===== config.mk =====
export PLATFORM = ihp-sg13g2
export DESIGN_NAME = instr_fetch_unit
export DESIGN_NICKNAME = d
export VERILOG_FILES = /design/src/rtl/instr_fetch_unit.sv
export SDC_FILE = /design/constraint.sdc
export NUM_CORES = 1
export LEC_CHECK = 0
export BUFFER_PORTS_ARGS = -buffer_cell sg13g2_buf_2
export CAP_MARGIN = 20
export CELL_PAD_IN_SITES_DETAIL_PLACEMENT = 0
export CELL_PAD_IN_SITES_GLOBAL_PLACEMENT = 1
export CORE_AREA = 18 18 215 218
export DETAILED_ROUTE_END_ITERATION = 8
export DIE_AREA = 0 0 233 236
export PLACE_DENSITY = 0.78
export SLEW_MARGIN = 5
export SYNTH_ARGS = -nofsm -noshare
export SYNTH_HDL_FRONTEND = slang
export SYNTH_SLANG_ARGS = --single-unit

===== constraint.sdc =====
create_clock -name clk -period 1.9 [get_ports clk]
set_clock_uncertainty 0.15 [all_clocks]
set_input_delay 0.38 -clock clk [delete_from_list [all_inputs] [get_ports clk]]
set_output_delay 0.38 -clock clk [all_outputs]
set_load 0.03 [all_outputs]

===== src/rtl/instr_fetch_unit.sv =====
// -----------------------------------------------------------------------------
// instr_fetch_unit
//
// Fetch stage for the single-cycle core. Fetches words from a multi-cycle
// instruction memory over a req/ack handshake and stores them in a small
// prefetch FIFO. The FIFO head goes to the core as {instr, instr_pc} with a
// valid/ready handshake. A redirect (taken branch, reset vector) flushes the
// FIFO and any fetch still in flight, then fetching restarts at the new address.
//
// Ports
//   clk          rising-edge clock
//   reset        asynchronous, active-low reset
//   imem_req     fetch request, held high until imem_ack
//   imem_addr    word-aligned fetch address, stable while imem_req=1
//   imem_ack     memory returns imem_rdata this cycle (only sampled with imem_req)
//   imem_rdata   instruction word returned with imem_ack
//   instr_valid  FIFO head valid
//   instr        FIFO head instruction (NOP_INSTR when empty)
//   instr_pc     address of instr (0 when empty)
//   instr_ready  core consumes the head when instr_valid & instr_ready
//   redirect     one-cycle pulse: flush and restart fetch at redirect_pc
//   redirect_pc  new fetch address, bits [1:0] forced to zero
//
// Optional build macro
//   IFU_PERF_EN  adds perf_fetched (words pushed into the FIFO) and
//                perf_flushed (words thrown away by a flush or a drained fetch).
// -----------------------------------------------------------------------------
module instr_fetch_unit #(
  parameter logic [31:0] RESET_PC   = 32'h0000_0000,
  parameter int          FIFO_DEPTH = 2,
  parameter logic [31:0] NOP_INSTR  = 32'h0000_0013
) (
  input  logic        clk,
  input  logic        reset,
  output logic        imem_req,
  output logic [31:0] imem_addr,
  input  logic        imem_ack,
  input  logic [31:0] imem_rdata,
  output logic        instr_valid,
  output logic [31:0] instr,
  output logic [31:0] instr_pc,
  input  logic        instr_ready,
  input  logic        redirect,
  input  logic [31:0] redirect_pc
`ifdef IFU_PERF_EN
  ,
  output logic [31:0] perf_fetched,
  output logic [31:0] perf_flushed
`endif
);

  localparam int PTR_W = $clog2(FIFO_DEPTH);
  localparam int CNT_W = PTR_W + 1;
  localparam logic [CNT_W-1:0] DEPTH_C = CNT_W'(FIFO_DEPTH);

  // IDLE : no request outstanding (FIFO full, waiting for room)
  // REQ  : request for fetch_pc outstanding
  // DRAIN: request for a pre-redirect address outstanding; its data is dropped
  typedef enum logic [1:0] {
    S_IDLE  = 2'd0,
    S_REQ   = 2'd1,
    S_DRAIN = 2'd2
  } state_t;

  state_t           state_q, state_d;
  logic [31:0]      fetch_pc_q, fetch_pc_d;
  logic [31:0]      drain_addr_q, drain_addr_d;
  logic [PTR_W-1:0] wr_ptr_q, rd_ptr_q;
  logic [CNT_W-1:0] count_q, count_after;

  logic [31:0] pc_mem    [FIFO_DEPTH];
  logic [31:0] instr_mem [FIFO_DEPTH];

  logic [31:0] redir_pc;
  logic        ack_seen;
  logic        push;
  logic        pop;
  logic        discard;

  assign redir_pc    = redirect_pc & 32'hFFFF_FFFC;
  assign imem_req    = (state_q != S_IDLE);
  // While draining, fetch_pc already holds the redirect target, so the old
  // address has to be kept separately until the memory acknowledges it.
  assign imem_addr   = (state_q == S_DRAIN) ? drain_addr_q : fetch_pc_q;
  assign ack_seen    = imem_req & imem_ack;
  assign instr_valid = (count_q != '0);
  assign pop         = instr_valid & instr_ready;
  assign push        = (state_q == S_REQ) & ack_seen & ~redirect;
  assign count_after = count_q + CNT_W'(push) - CNT_W'(pop);

  assign instr    = instr_valid ? instr_mem[rd_ptr_q] : NOP_INSTR;
  assign instr_pc = instr_valid ? pc_mem[rd_ptr_q]    : 32'h0000_0000;

  // NOTE: every signal driven here gets a default first, so no path through
  // the case statement can leave one unassigned and infer a latch.
  always_comb begin
    state_d      = state_q;
    fetch_pc_d   = fetch_pc_q;
    drain_addr_d = drain_addr_q;
    discard      = 1'b0;
    unique case (state_q)
      S_IDLE: begin
        if (redirect) begin
          fetch_pc_d = redir_pc;
          state_d    = S_REQ;
        end else if (count_q < DEPTH_C) begin
          state_d = S_REQ;
        end
      end
      S_REQ: begin
        if (ack_seen) begin
          if (redirect) begin
            // Returned word belongs to the old path; drop it and refetch.
            discard    = 1'b1;
            fetch_pc_d = redir_pc;
            state_d    = S_REQ;
          end else begin
            fetch_pc_d = fetch_pc_q + 32'd4;
            state_d    = (count_after < DEPTH_C) ? S_REQ : S_IDLE;
          end
        end else if (redirect) begin
          drain_addr_d = fetch_pc_q;
          fetch_pc_d   = redir_pc;
          state_d      = S_DRAIN;
        end
      end
      S_DRAIN: begin
        if (redirect) begin
          fetch_pc_d = redir_pc;
        end
        if (ack_seen) begin
          discard = 1'b1;
          state_d = S_REQ;
        end
      end
      default: state_d = S_IDLE;
    endcase
  end

  // NOTE: state uses non-blocking assignments so every register samples the
  // pre-edge value of every other register, independent of block ordering.
  always_ff @(posedge clk or negedge reset) begin
    if (!reset) begin
      state_q      <= S_IDLE;
      fetch_pc_q   <= RESET_PC;
      drain_addr_q <= RESET_PC;
    end else begin
      state_q      <= state_d;
      fetch_pc_q   <= fetch_pc_d;
      drain_addr_q <= drain_addr_d;
    end
  end

  // A redirect flushes everything, including a head popped in the same cycle
  // (that pop still counts as consumed by the core).
  always_ff @(posedge clk or negedge reset) begin
    if (!reset) begin
      wr_ptr_q <= '0;
      rd_ptr_q <= '0;
      count_q  <= '0;
    end else if (redirect) begin
      wr_ptr_q <= '0;
      rd_ptr_q <= '0;
      count_q  <= '0;
    end else begin
      if (push) wr_ptr_q <= wr_ptr_q + 1'b1;
      if (pop)  rd_ptr_q <= rd_ptr_q + 1'b1;
      count_q <= count_after;
    end
  end

  // NOTE: the FIFO storage has no reset; entries are only observable once
  // count_q says they were written, so resetting them would buy nothing.
  always_ff @(posedge clk) begin
    if (push) begin
      pc_mem[wr_ptr_q]    <= fetch_pc_q;
      instr_mem[wr_ptr_q] <= imem_rdata;
    end
  end

`ifdef IFU_PERF_EN
  logic [31:0] flushed_words;

  assign flushed_words = (redirect ? 32'(count_q - CNT_W'(pop)) : 32'd0) + 32'(discard);

  always_ff @(posedge clk or negedge reset) begin
    if (!reset) begin
      perf_fetched <= 32'd0;
      perf_flushed <= 32'd0;
    end else begin
      perf_fetched <= perf_fetched + 32'(push);
      perf_flushed <= perf_flushed + flushed_words;
    end
  end
`endif

endmodule


==> results.md, run 1 <==
* Final setup margin at around 0.078 ns
* Crit path cell chain: nor2b_2, buf_4, buf_4, mux2_1, buf_2
* CP max stage cell: dfrbpq_2
* Final setup viols at 0
* Fin crit share at 0.959
* Worst-Margin Slew at around 0.32 ns
* Drc violations at 0
* H-tree Lvls at 5
* DP HPWL at about 28000 um
* Yosys reg bits at 198
* I/O Buffers at roughly 160
* Vias/cell at 5.61
* # rows at 52
* Pins over their fanout limit at 1
* Starting density of the core at 0.464
* Int Power at 0.0115 W
* Total congestion overflow at 0
* Max-Cap Viols at 0
* Vias at approximately 7400
* Syn avg cell area at 19.3 um^2
* RSZ-0062 raised after global routing: no
* Metal2 wire length at around 18000 um
* CP Launch Type: flip-flop
* Sw power at just over 0.003 W
* First-pass GRT wire length at approximately 55000 um
* Cells after Synth at 928
* Failing checks: fanout limit
* Largest family of logic cells by synthesized area: multiplexers
* Status: complete, but fails checks
* Fin. Hold Viols at 0
* Largest net degree at the start of global routing at 17
* CP most frequent cell: buf_4
* Multi-input gate area at slightly above 0.007 mm^2
* TritonCTS clock tree: built
* Pins Over Slew Limit at 0
* Area contributors post-synth: dfrbpq_1 54%, mux2_1 17%, nand2_1 4.1%
* Slew HR at 0.872
* CTS buffer count at between 40 and 50
* Synth top area share at 0.542
* Filler cell count at just over 2000
* Req. time, crit path at 1.37 ns
* Post-synthesis mux area share at 0.174
* Ports at 167
* TNS Setup at 0 ns
* Synth warn at 1
* Crit path launch: state_q[1]
* Clock transition at path regs at 0.03 ns
* Worst r2r src: state_q[0]
* Routed wl Metal3 at around 17000 um
* Peak supply drop at between 0.015 and 0.02 V
* Sw Ratio at 0.211
* Total die area at roughly 0.055 mm^2
* Clock Power Share at 0.260
* Total wire length at between 30000 and 40000 um
* Die width at ~230 um
* Clk Latency, worst-skew pair at 0.37 ns
* Power per cell area at 656 mW/mm^2
* DR WL/cell at about 27 um
* Mapped cell area at approximately 0.018 mm^2
* Clock Sinks at a little under 200
* CTS Buffer Depth at 3
* Comb power frac at 0.175
* Critical path data arrival time at 1.29 ns
* Gp weighted congestion at between 0.5 and 0.6
* Compound-Gate Fraction of Synth Area at 0.0775
* Min-Delay Startpoint: redirect_pc[5]
* Metal4 WL at about 580 um
* Core Area at ~0.039 mm^2
* Post-DRT Antenna Nets at 0
* Register Area at 0.00971 mm^2
* DRT Pass-1 Iters at 4
* CP max FO at 7
* Place WS at roughly 0.040 ns
* Antenna cells at 0
* Worst path max stage delay at around 0.22 ns
* Peak Freq at about 0.55 GHz
* Layout cell share with drive strength beyond 1 at 0.206
* Iteration-0 DRC Markers at around 370
* Leakage power at between 1000 and 1500 nW
* CP endpoint kind: output port
* Tot GR Track Use at 0.0872
* N_taps at 0
* Final #Nets at ~1400
* Vias in the first global route at roughly 7900
* Hold Crit Class: primary input to flip-flop
* Minimum clock period at 1.82 ns
* Seq/Total Area, Yosys at 0.542
* Post-synthesis xor/xnor area fraction at 0.0154
* DIE HEIGHT at roughly 240 um
* Simple-gate share of the synthesized area at 0.135
* Distinct cells, synth at 32
* Area grow syn2layout at 24.3%
* Antenna violations before repair at 0
* Sequential power share at 0.566
* Setup Buffers After CTS at 0
* Post-layout util at 0.577
* Root Buffer Master: buf_8
* Most area-hungry cell type in the Yosys netlist: dfrbpq_1
* Setup CP Type: flip-flop to output port
power groups by stage:
stage / Clock, W / Sequential, W / Combinational (W)
3_3_place_gp: 0 / 0.00829 / 0.00249
3_5_place_dp: 0 / 0.00832 / 0.00253
6_report: 0.00379 / 0.00826 / 0.00255
4_1_cts: 0.00384 / 0.00828 / 0.00256
5_1_grt: 0.00402 / 0.00839 / 0.00281
2_1_floorplan: 0 / 0.00809 / 0.00196
Yosys cell counts:
| master | instances |
|---|---|
| o21ai_1 | 45 |
| a21oi_2 | 2 |
| nor2_1 | 24 |
| buf_16 | 4 |
| buf_4 | 1 |
| or4_1 | 2 |
| dfrbpq_1 | 198 |
| xnor2_1 | 10 |
| and4_1 | 2 |
| mux2_1 | 172 |
| nand3b_1 | 3 |
| or2_1 | 1 |
| nand3_1 | 24 |
| a221oi_1 | 13 |
| xor2_1 | 9 |
| and2_1 | 9 |
| buf_8 | 1 |
| inv_1 | 21 |
| a21oi_1 | 75 |
| a22oi_1 | 4 |
| nor4_2 | 1 |
| nand2b_1 | 74 |
| buf_1 | 72 |
| nand4_1 | 19 |
| buf_2 | 16 |
| nor2b_1 | 5 |
| nor3_1 | 11 |
| a21o_1 | 3 |
| nand2_1 | 100 |
| tiehi | 1 |
| and3_1 | 2 |
| nor4_1 | 4 |
kinds of logic (layout without fill, tap and decap cells):
family                 Yosys count  after routing
buffers and inverters          115            379
multiplexers                   172            172
AO/OA/AOI/OAI                  142            142
other                            1            128
AND/OR/NAND/NOR                281            281
XOR/XNOR                        19             19
flip-flops                     198            198
layer usage:
layer	global-route usage	part of all wire	up-vias
Metal1	-	-	3983
Metal2	0.207	0.51	3336
Metal3	0.148	0.48	82
Metal4	0.000483	0.016	0
Metal5	0	0	-
flip-flops by register name, summed over array words and instances, names as in the netlist:
name	flops
state_q	2
drain_addr_q	32
instr_mem	64
pc_mem	64
wr_ptr_q	1
fetch_pc_q	32
rd_ptr_q	1
count_q	2
worst max-delay path: cells and delay by family (launching register included):
family                 cells  cell delay, ns
buffers and inverters      3            0.39
multiplexers               1            0.19
flip-flops                 1            0.22
AND/OR/NAND/NOR            1            0.13
worst paths after layout:
| path | end | slack (ns) | cells after the start |
|---|---|---|---|
| worst min-delay path | fetch_pc_q[5] | 0.03 | 3 |
| worst min register to register | drain_addr_q[12] | 0.13 | 2 |
| min in group asynchronous | drain_addr_q[17] | 0.07 | 1 |
| max in group asynchronous | drain_addr_q[29] | 0.87 | 4 |
| worst max-delay path | imem_addr[22] | 0.08 | 5 |
| worst max register to register | instr_mem[0][22] | 0.25 | 7 |
layout by cell type (no fill, tap or decap), types with 2 or more instances in the layout:
cell type  synthesis  routed
nor2b_1            5       4
buf_4              1      13
and3_1             2       2
mux2_1           172     172
nor2_1            24      23
nand3_1           24      24
a21oi_1           75      75
nand2b_1          74      74
xor2_1             9       9
nand4_1           19      19
dfrbpq_1         198     195
nand3b_1           3       3
tiehi              1     128
nor3_1            11      11
buf_1             72      87
inv_1             21      27
buf_2             16     195
nor4_1             4       4
o21ai_1           45      45
dfrbpq_2           0       3
a21oi_2            2       2
or4_1              2       2
a21o_1             3       3
xnor2_1           10      10
and4_1             2       2
and2_1             9       9
buf_16             4      16
a221oi_1          13      13
a22oi_1            4       4
buf_8              1      40
nand2_1          100     100
per-stage QoR:
step	instances	power, W	hold slack (ns)	area (um^2)
CTS	1319	0.0147	0.0119	22200
floorplan	1055	0.0101	0.113	18800
finish	1319	0.0146	0.0336	22300
detailed placement	1263	0.0108	0.127	20600
global route	1319	0.0152	0.0126	22300
global placement	1262	0.0108	0.121	20600
final cells by class:
cell class,instances,area share
flip-flops and latches,198,0.436
clock inverters,6,0.00147
tie cells,128,0.0417
repair buffers,303,0.124
inverters,21,0.00513
clock buffers,49,0.0676
multi-input cells,614,0.324
what timing repair did:
action / CTS / global route
gates cloned: 0 / 0
hold endpoints to repair: 1 / 0
endpoints found under the setup margin: 69 / 64
hold buffers: 1 / 0
resized for setup: 13 / 23
(Power assumes the default switching activity.)
==> inputs of run 2 (changes only) <==
CORE_AREA = 18 18 158 299   (was 18 18 215 218)
DIE_AREA = 0 0 176 317   (was 0 0 233 236)
PLACE_DENSITY = 0.77   (was 0.78)
==> run 2 against run 1 <==
  * The flow still finishes with violations (fanout limit)
  * Final area is 2.8% higher
  * Via count is 2.6% higher
  * Die area is 1.5% higher
  * Combinational power is 2% higher
  * Sequential share of layout area is 1.2 points lower
  * Setup slack worse by 0.012 ns
  * Wire length is 1.9% higher
  * Critical path depth stayed put
==> results.md, run 2 (synthesized netlist as in run 1, its figures left out) <==
* Critical path data arrival time at 1.30 ns (was 1.29 ns)
* Ports at 167 (unchanged)
* Fin crit share at 0.965 (was 0.959)
* Vias/cell at 5.78 (was 5.61)
* Antenna cells at 0 (unchanged)
* Most frequent cells in the layout: 197 x dfrbpq_1, 190 x buf_2, 172 x mux2_1 (was 195 x dfrbpq_1, 195 x buf_2, 172 x mux2_1)
* Minimum clock period at 1.83 ns (was 1.82 ns)
* Status: complete, but fails checks (unchanged)
* Most common cell after layout, fill and taps aside: dfrbpq_1
* CTS Buffer Depth at 3 (unchanged)
* Gp weighted congestion at 0.513 (was 0.525)
* Layout cell share with drive strength beyond 1 at 0.197 (was 0.206)
* Crit path cell chain: nor2b_2, buf_4, buf_2, mux2_1, buf_2 (was nor2b_2, buf_4, buf_4, mux2_1, buf_2)
* Total congestion overflow at 0 (unchanged)
* Req. time, crit path at 1.37 ns (about the same)
* Place WS at 0.0852 ns (was 0.0398 ns)
* CP endpoint kind: output port (unchanged)
* Core Area at 0.0391 mm^2 (was 0.0386 mm^2)
* Setup CP Type: flip-flop to output port (unchanged)
* Clock Sinks at 198 (unchanged)
* DP HPWL at 28200 um (was 28000 um)
* # rows at 74 (was 52)
* Largest registers: instr_mem: 64 flops, pc_mem: 64 flops (unchanged)
* Worst-Margin Slew at 0.463 ns (was 0.321 ns)
* Peak supply drop at 0.0473 V (was 0.0190 V)
* Filler cell count at 2049 (was 2058)
* H-tree Lvls at 5 (unchanged)
* Peak Freq at 0.545 GHz (was 0.549 GHz)
* CP max stage cell: dfrbpq_1 (was dfrbpq_2)
* Leakage power at 1180 nW (was 1160 nW)
* Tot GR Track Use at 0.0889 (was 0.0872)
* Multi-input gate area at 0.00721 mm^2 (unchanged)
* Fin. Hold Viols at 0 (unchanged)
* Drc violations at 0 (unchanged)
* Register Area at 0.00970 mm^2 (was 0.00971 mm^2)
* Die width at 176 um (was 233 um)
* Final setup viols at 0 (unchanged)
* CTS buffer count at 49 (unchanged)
* Max-Cap Viols at 0 (unchanged)
* Iteration-0 DRC Markers at 341 (was 366)
* DIE HEIGHT at 317 um (was 236 um)
* Final setup margin at 0.0660 ns (was 0.0776 ns)
* Antenna violations before repair at 0 (unchanged)
* Root Buffer Master: buf_16 (was buf_8)
* First-pass GRT wire length at 56400 um (was 55000 um)
* Starting density of the core at 0.458 (was 0.464)
* Final #Nets at 1378 (was 1384)
* DRT Pass-1 Iters at 4 (unchanged)
* Setup slack, reg-to-reg at 0.19 ns (was 0.25 ns)
* Post-DRT Antenna Nets at 0 (unchanged)
* CP most frequent cell: buf_2 (was buf_4)
* Total wire length at 36800 um (was 36100 um)
* Clk Latency, worst-skew pair at 0.29 ns (was 0.37 ns)
* TNS Setup at 0 ns (unchanged)
* CP max FO at 8 (was 7)
* CP Launch Type: flip-flop (unchanged)
* Hold buffers post-CTS at 0 (was 1)
* Clock transition at path regs at 0.02 ns (was 0.03 ns)
* Area grow syn2layout at 27.7% (was 24.3%)
* Hold Crit Class: primary input to flip-flop (unchanged)
* Failing checks: fanout limit (unchanged)
* Worst path max stage delay at 0.23 ns (was 0.22 ns)
* Power per cell area at 704 mW/mm^2 (was 656 mW/mm^2)
* Largest net degree at the start of global routing at 17 (unchanged)
* DR WL/cell at 28.0 um (was 27.3 um)
* Pins over their fanout limit at 1 (unchanged)
* Vias in the first global route at 8174 (was 7886)
* N_taps at 0 (unchanged)
* I/O Buffers at 164 (unchanged)
* Vias at 7593 (was 7401)
* Total die area at 0.0558 mm^2 (was 0.0550 mm^2)
* TritonCTS clock tree: built (unchanged)
* Slew HR at 0.815 (was 0.872)
* Pins Over Slew Limit at 0 (unchanged)
run 2: cell count changes in the layout (fill, tap and decap cells not counted), sizes merged:
cell / before / now
buf: 351 / 346
dlygate4sd3: 1 / 0
run 2: area by class of cell:
| class | count | area share |
|---|---|---|
| Clock buffer | 49 | 0.0971 |
| Clock inverter | 6 | 0.00143 |
| Inverter | 21 | 0.00508 |
| Multi-Input combinational cell | 614 | 0.315 |
| Sequential cell | 198 | 0.424 |
| Tie cell | 128 | 0.0406 |
| Timing Repair Buffer | 297 | 0.117 |
run 2: what timing repair did:
item / in CTS / in global routing
resized for setup: 4 / 10
setup buffers: 0 / 0
cloned: 0 / 0
endpoints found under the setup margin: 18 / 70
run 2: per-stage QoR:
step | hold slack [ns] | power [W] | instances | util | instance area [um^2]
4_1_cts | 0.0743 | 0.0162 | 1313 | 0.585 | 22900
3_3_place_gp | 0.122 | 0.0108 | 1258 | 0.527 | 20600
6_report | 0.101 | 0.0161 | 1313 | 0.586 | 22900
5_1_grt | 0.0892 | 0.0167 | 1313 | 0.586 | 22900
2_1_floorplan | 0.113 | 0.0101 | 1055 | - | 18800
3_5_place_dp | 0.126 | 0.0109 | 1258 | 0.527 | 20600
run 2: worst paths after layout:
| kind | from | endpoint | cells after the start |
|---|---|---|---|
| max in group asynchronous | reset | fetch_pc_q[1] | 3 |
| worst min-delay path | redirect_pc[7] | fetch_pc_q[7] | 3 |
| worst min register to register | drain_addr_q[30] | drain_addr_q[30] | 2 |
| min in group asynchronous | reset | drain_addr_q[19] | 1 |
| worst max register to register | fetch_pc_q[8] | fetch_pc_q[23] | 7 |
| worst max-delay path | state_q[1] | imem_addr[25] | 5 |
run 2: critical path: cells and delay by family, from the launching register on:
kind / cells / cell delay (ns)
simple gates: 1 / 0.16
buf+inv: 3 / 0.42
mux: 1 / 0.20
flops: 1 / 0.23
run 2: power by group:
part	switching [W]	internal [W]
sequential	0.000551	0.00772
combinational	0.00128	0.00131
clock	0.00150	0.00374
run 2: routing by layer:
metal | wire length [um] | global-route usage | share of wire
Metal4 | 784 | 0.00119 | 0.021
Metal2 | 18700 | 0.214 | 0.51
Metal3 | 17200 | 0.147 | 0.47
Metal5 | 9 | 0 | 0.00024
==> inputs of run 3 (changes only) <==
ABC_AREA = 1   (was not set)
CORE_AREA = 18 18 162 307   (was 18 18 158 299)
DIE_AREA = 0 0 180 325   (was 0 0 176 317)
PLACE_DENSITY = 0.76   (was 0.77)
==> run 3 against run 2 <==
  * The run still ends with fanout limit unresolved
  * Final area is 1.8% higher
  * Critical path type unchanged
  * Combinational power rose by 79%
  * Synthesized cell count up 29%
  * Power is 15% higher
  * Critical endpoint is now imem_addr[19]
  * Utilization is 2.1 points lower
  * Register-to-register slack got worse by 0.06 ns
  * Sequential share of layout area shrank 0.72 points
  * Highest routed layer unchanged
  * Flip-flop and latch count stayed put
  * Hold slack improved by 0.011 ns
==> results.md, run 3 <==
* Status: complete, but fails checks (unchanged)
* Failing checks: fanout limit (unchanged)
* I/O Buffers at 164 (unchanged)
* Root Buffer Master: buf_16 (unchanged)
* Iteration-0 DRC Markers at 408 (was 341)
* Slew HR at 0.899 (was 0.815)
* Hold Crit Class: primary input to flip-flop (unchanged)
* N_taps at 0 (unchanged)
* Total congestion overflow at 0 (unchanged)
* Antenna violations before repair at 0 (unchanged)
* Ports at 167 (unchanged)
* CP Launch Type: flip-flop (unchanged)
* Pins Over Slew Limit at 0 (unchanged)
* Clock Power Share at 0.284 (was 0.325)
* Peak Freq at 0.562 GHz (was 0.545 GHz)
* Clk Latency, worst-skew pair at 0.29 ns (about the same)
* Worst R2R Path Depth at 11 (was 7)
* Clock Sinks at 198 (unchanged)
* Peak supply drop at 0.0161 V (was 0.0473 V)
* Critical path data arrival time at 1.25 ns (was 1.30 ns)
* Most area-hungry cell type in the Yosys netlist: dfrbpq_1 (unchanged)
* DIE HEIGHT at 325 um (was 317 um)
* Synth top area share at 0.546 (was 0.542)
* Tot GR Track Use at 0.0862 (was 0.0889)
* Yosys reg bits at 198 (unchanged)
* DR WL/cell at 22.8 um (was 28.0 um)
* Post-DRT Antenna Nets at 0 (unchanged)
* Area contributors post-synth: dfrbpq_1 55%, o21ai_1 15%, nand2_1 10% (was dfrbpq_1 54%, mux2_1 17%, nand2_1 4.1%)
* Hold buffers post-CTS at 0 (unchanged)
* Largest net degree at the start of global routing at 17 (unchanged)
* Clock transition at path regs at 0.02 ns (about the same)
* Post-synth top cells: 287 x o21ai_1, 256 x nand2_1, 198 x dfrbpq_1 (was 198 x dfrbpq_1, 172 x mux2_1, 100 x nand2_1)
* Comb power frac at 0.251 (was 0.161)
* Vias at 8895 (was 7593)
* TritonCTS clock tree: built (unchanged)
* CP endpoint kind: output port (unchanged)
* Setup CP Type: flip-flop to output port (unchanged)
* First-pass GRT wire length at 59100 um (was 56400 um)
* Register Area at 0.00971 mm^2 (was 0.00970 mm^2)
* Max-Cap Viols at 0 (unchanged)
* Seq/Total Area, Yosys at 0.546 (was 0.542)
* Post-Layout Cell Count at 1637 (was 1313)
* Place WS at 0.0685 ns (was 0.0852 ns)
* Die width at 180 um (was 176 um)
* Power per cell area at 793 mW/mm^2 (was 704 mW/mm^2)
* Drc violations at 0 (unchanged)
* Most frequent cells in the layout: 287 x o21ai_1, 256 x nand2_1, 194 x dfrbpq_1 (was 197 x dfrbpq_1, 190 x buf_2, 172 x mux2_1)
* # rows at 76 (was 74)
* Final setup viols at 0 (unchanged)
* Metal4 WL at 609 um (was 784 um)
* Most common cell after layout, fill and taps aside: o21ai_1 (was dfrbpq_1)
* CP max FO at 7 (was 8)
* CTS buffer count at 49 (unchanged)
* Pins over their fanout limit at 1 (unchanged)
* Req. time, crit path at 1.37 ns (about the same)
* H-tree Lvls at 5 (unchanged)
* Fin crit share at 0.936 (was 0.965)
* Mapped cell area at 0.0178 mm^2 (was 0.0179 mm^2)
* Sequential power share at 0.465 (was 0.514)
* Worst-Margin Slew at 0.254 ns (was 0.463 ns)
* Main synth FF type: dfrbpq_1 (unchanged)
* Core Area at 0.0412 mm^2 (was 0.0391 mm^2)
* Gp weighted congestion at 0.499 (was 0.513)
* Vias in the first global route at 9339 (was 8174)
* Starting density of the core at 0.431 (was 0.458)
* Int Power at 0.0133 W (was 0.0128 W)
* Cells after Synth at 1200 (was 928)
* Metal2 wire length at 19200 um (was 18700 um)
* Sw Ratio at 0.279 (was 0.207)
* Final setup margin at 0.122 ns (was 0.0660 ns)
* Antenna cells at 0 (unchanged)
* Most numerous cell in the Yosys netlist: o21ai_1 (was dfrbpq_1)
* Total die area at 0.0585 mm^2 (was 0.0558 mm^2)
* Filler cell count at 2331 (was 2049)
* Distinct cells, synth at 27 (was 32)
* Multi-input gate area at 0.00658 mm^2 (was 0.00721 mm^2)
* Leakage power at 1260 nW (was 1180 nW)
* Min-Delay Path Depth at 3 (unchanged)
* Total wire length at 37400 um (was 36800 um)
* Sw power at 0.00514 W (was 0.00333 W)
* Minimum clock period at 1.78 ns (was 1.83 ns)
* Vias/cell at 5.43 (was 5.78)
* DRT Pass-1 Iters at 4 (unchanged)
* Placed Instances at 1577 (was 1258)
* Uppermost layer routed: Metal5 (unchanged)
* Syn avg cell area at 14.8 um^2 (was 19.3 um^2)
* Final #Nets at 1702 (was 1378)
* Setup slack, reg-to-reg at 0.13 ns (was 0.19 ns)
* Fin. Hold Viols at 0 (unchanged)
* Layout cell share with drive strength beyond 1 at 0.173 (was 0.197)
* Routed wl Metal3 at 17600 um (was 17200 um)
* Area grow syn2layout at 31.1% (was 27.7%)
* CTS Buffer Depth at 3 (unchanged)
* Synth warn at 1 (unchanged)
* Largest registers: instr_mem: 64 flops, pc_mem: 64 flops (unchanged)
* DP HPWL at 29300 um (was 28200 um)
[run 3: cell count changes after synthesis, moves of 9 or more]
cell,change
o21ai_1,+242
mux2_1,-172
nand2_1,+156
inv_1,+136
nand2b_1,-72
nor2_1,+23
nand4_1,-13
buf_1,-12
a21oi_1,+10
and2_1,-9
nor3_1,-9
[run 3: critical path: stages, from the launching register on]
cell	delay, ns
dfrbpq_1	0.18
inv_2	0.04
nor2_1	0.10
buf_4	0.15
buf_1	0.13
nand2_1	0.08
o21ai_1	0.10
buf_2	0.17
[run 3: through the flow]
step           power [W]  hold WS [ns]  instance area [um^2]  TNS (ns)   util
2_1_floorplan     0.0114         0.118                 18700         0      -
3_3_place_gp      0.0131         0.127                 20900         0  0.507
3_5_place_dp      0.0132         0.131                 20900         0  0.507
4_1_cts           0.0185        0.0779                 23200         0  0.562
5_1_grt           0.0194        0.0854                 23300   -0.0479  0.565
6_report          0.0185         0.112                 23300         0  0.565
[run 3: cell families (layout without fill, tap and decap cells)]
logic type      after synthesis  after routing  share of synthesized area
xor+xnor                      7              7                    0.00572
compound gates              389            389                      0.202
simple gates                368            368                      0.162
other cells                   1            128                   0.000408
flops                       198            198                      0.546
buf+inv                     237            547                     0.0840
[run 3: worst paths after layout]
check	startpoint	end
min reg2reg	drain_addr_q[24]	drain_addr_q[24]
max in group asynchronous	reset	drain_addr_q[6]
min	redirect_pc[11]	fetch_pc_q[11]
max	state_q[1]	imem_addr[19]
max reg2reg	fetch_pc_q[6]	fetch_pc_q[30]
min in group asynchronous	reset	fetch_pc_q[20]
[run 3: routing by layer]
metal,vias to the layer above,global-route usage
Metal1,4803,-
Metal2,3980,0.205
Metal3,110,0.146
Metal4,2,0
Metal5,-,0
[run 3: repair_timing]
action | in CTS | in global routing
resized for setup | 3 | 21
pin swaps | 0 | 4
setup buffers | 0 | 5
endpoints found under the setup margin | 5 | 37
[run 3: area by class of cell]
| class | instances | area share |
|---|---|---|
| sequential | 198 | 0.417 |
| multi-input combinational | 764 | 0.283 |
| timing repair buffer | 333 | 0.126 |
| clock buffer | 49 | 0.0954 |
| tie | 128 | 0.0399 |
| inverter | 159 | 0.0373 |
| clock inverter | 6 | 0.00140 |
[run 3: power groups by stage]
stage / logic [W] / clock network, W / registers, W
3_3_place_gp: 0.00452 / 0 / 0.00857
6_report: 0.00463 / 0.00525 / 0.00858
5_1_grt: 0.00518 / 0.00546 / 0.00872
2_1_floorplan: 0.00297 / 0 / 0.00843
4_1_cts: 0.00464 / 0.00529 / 0.00859
3_5_place_dp: 0.00461 / 0 / 0.00862
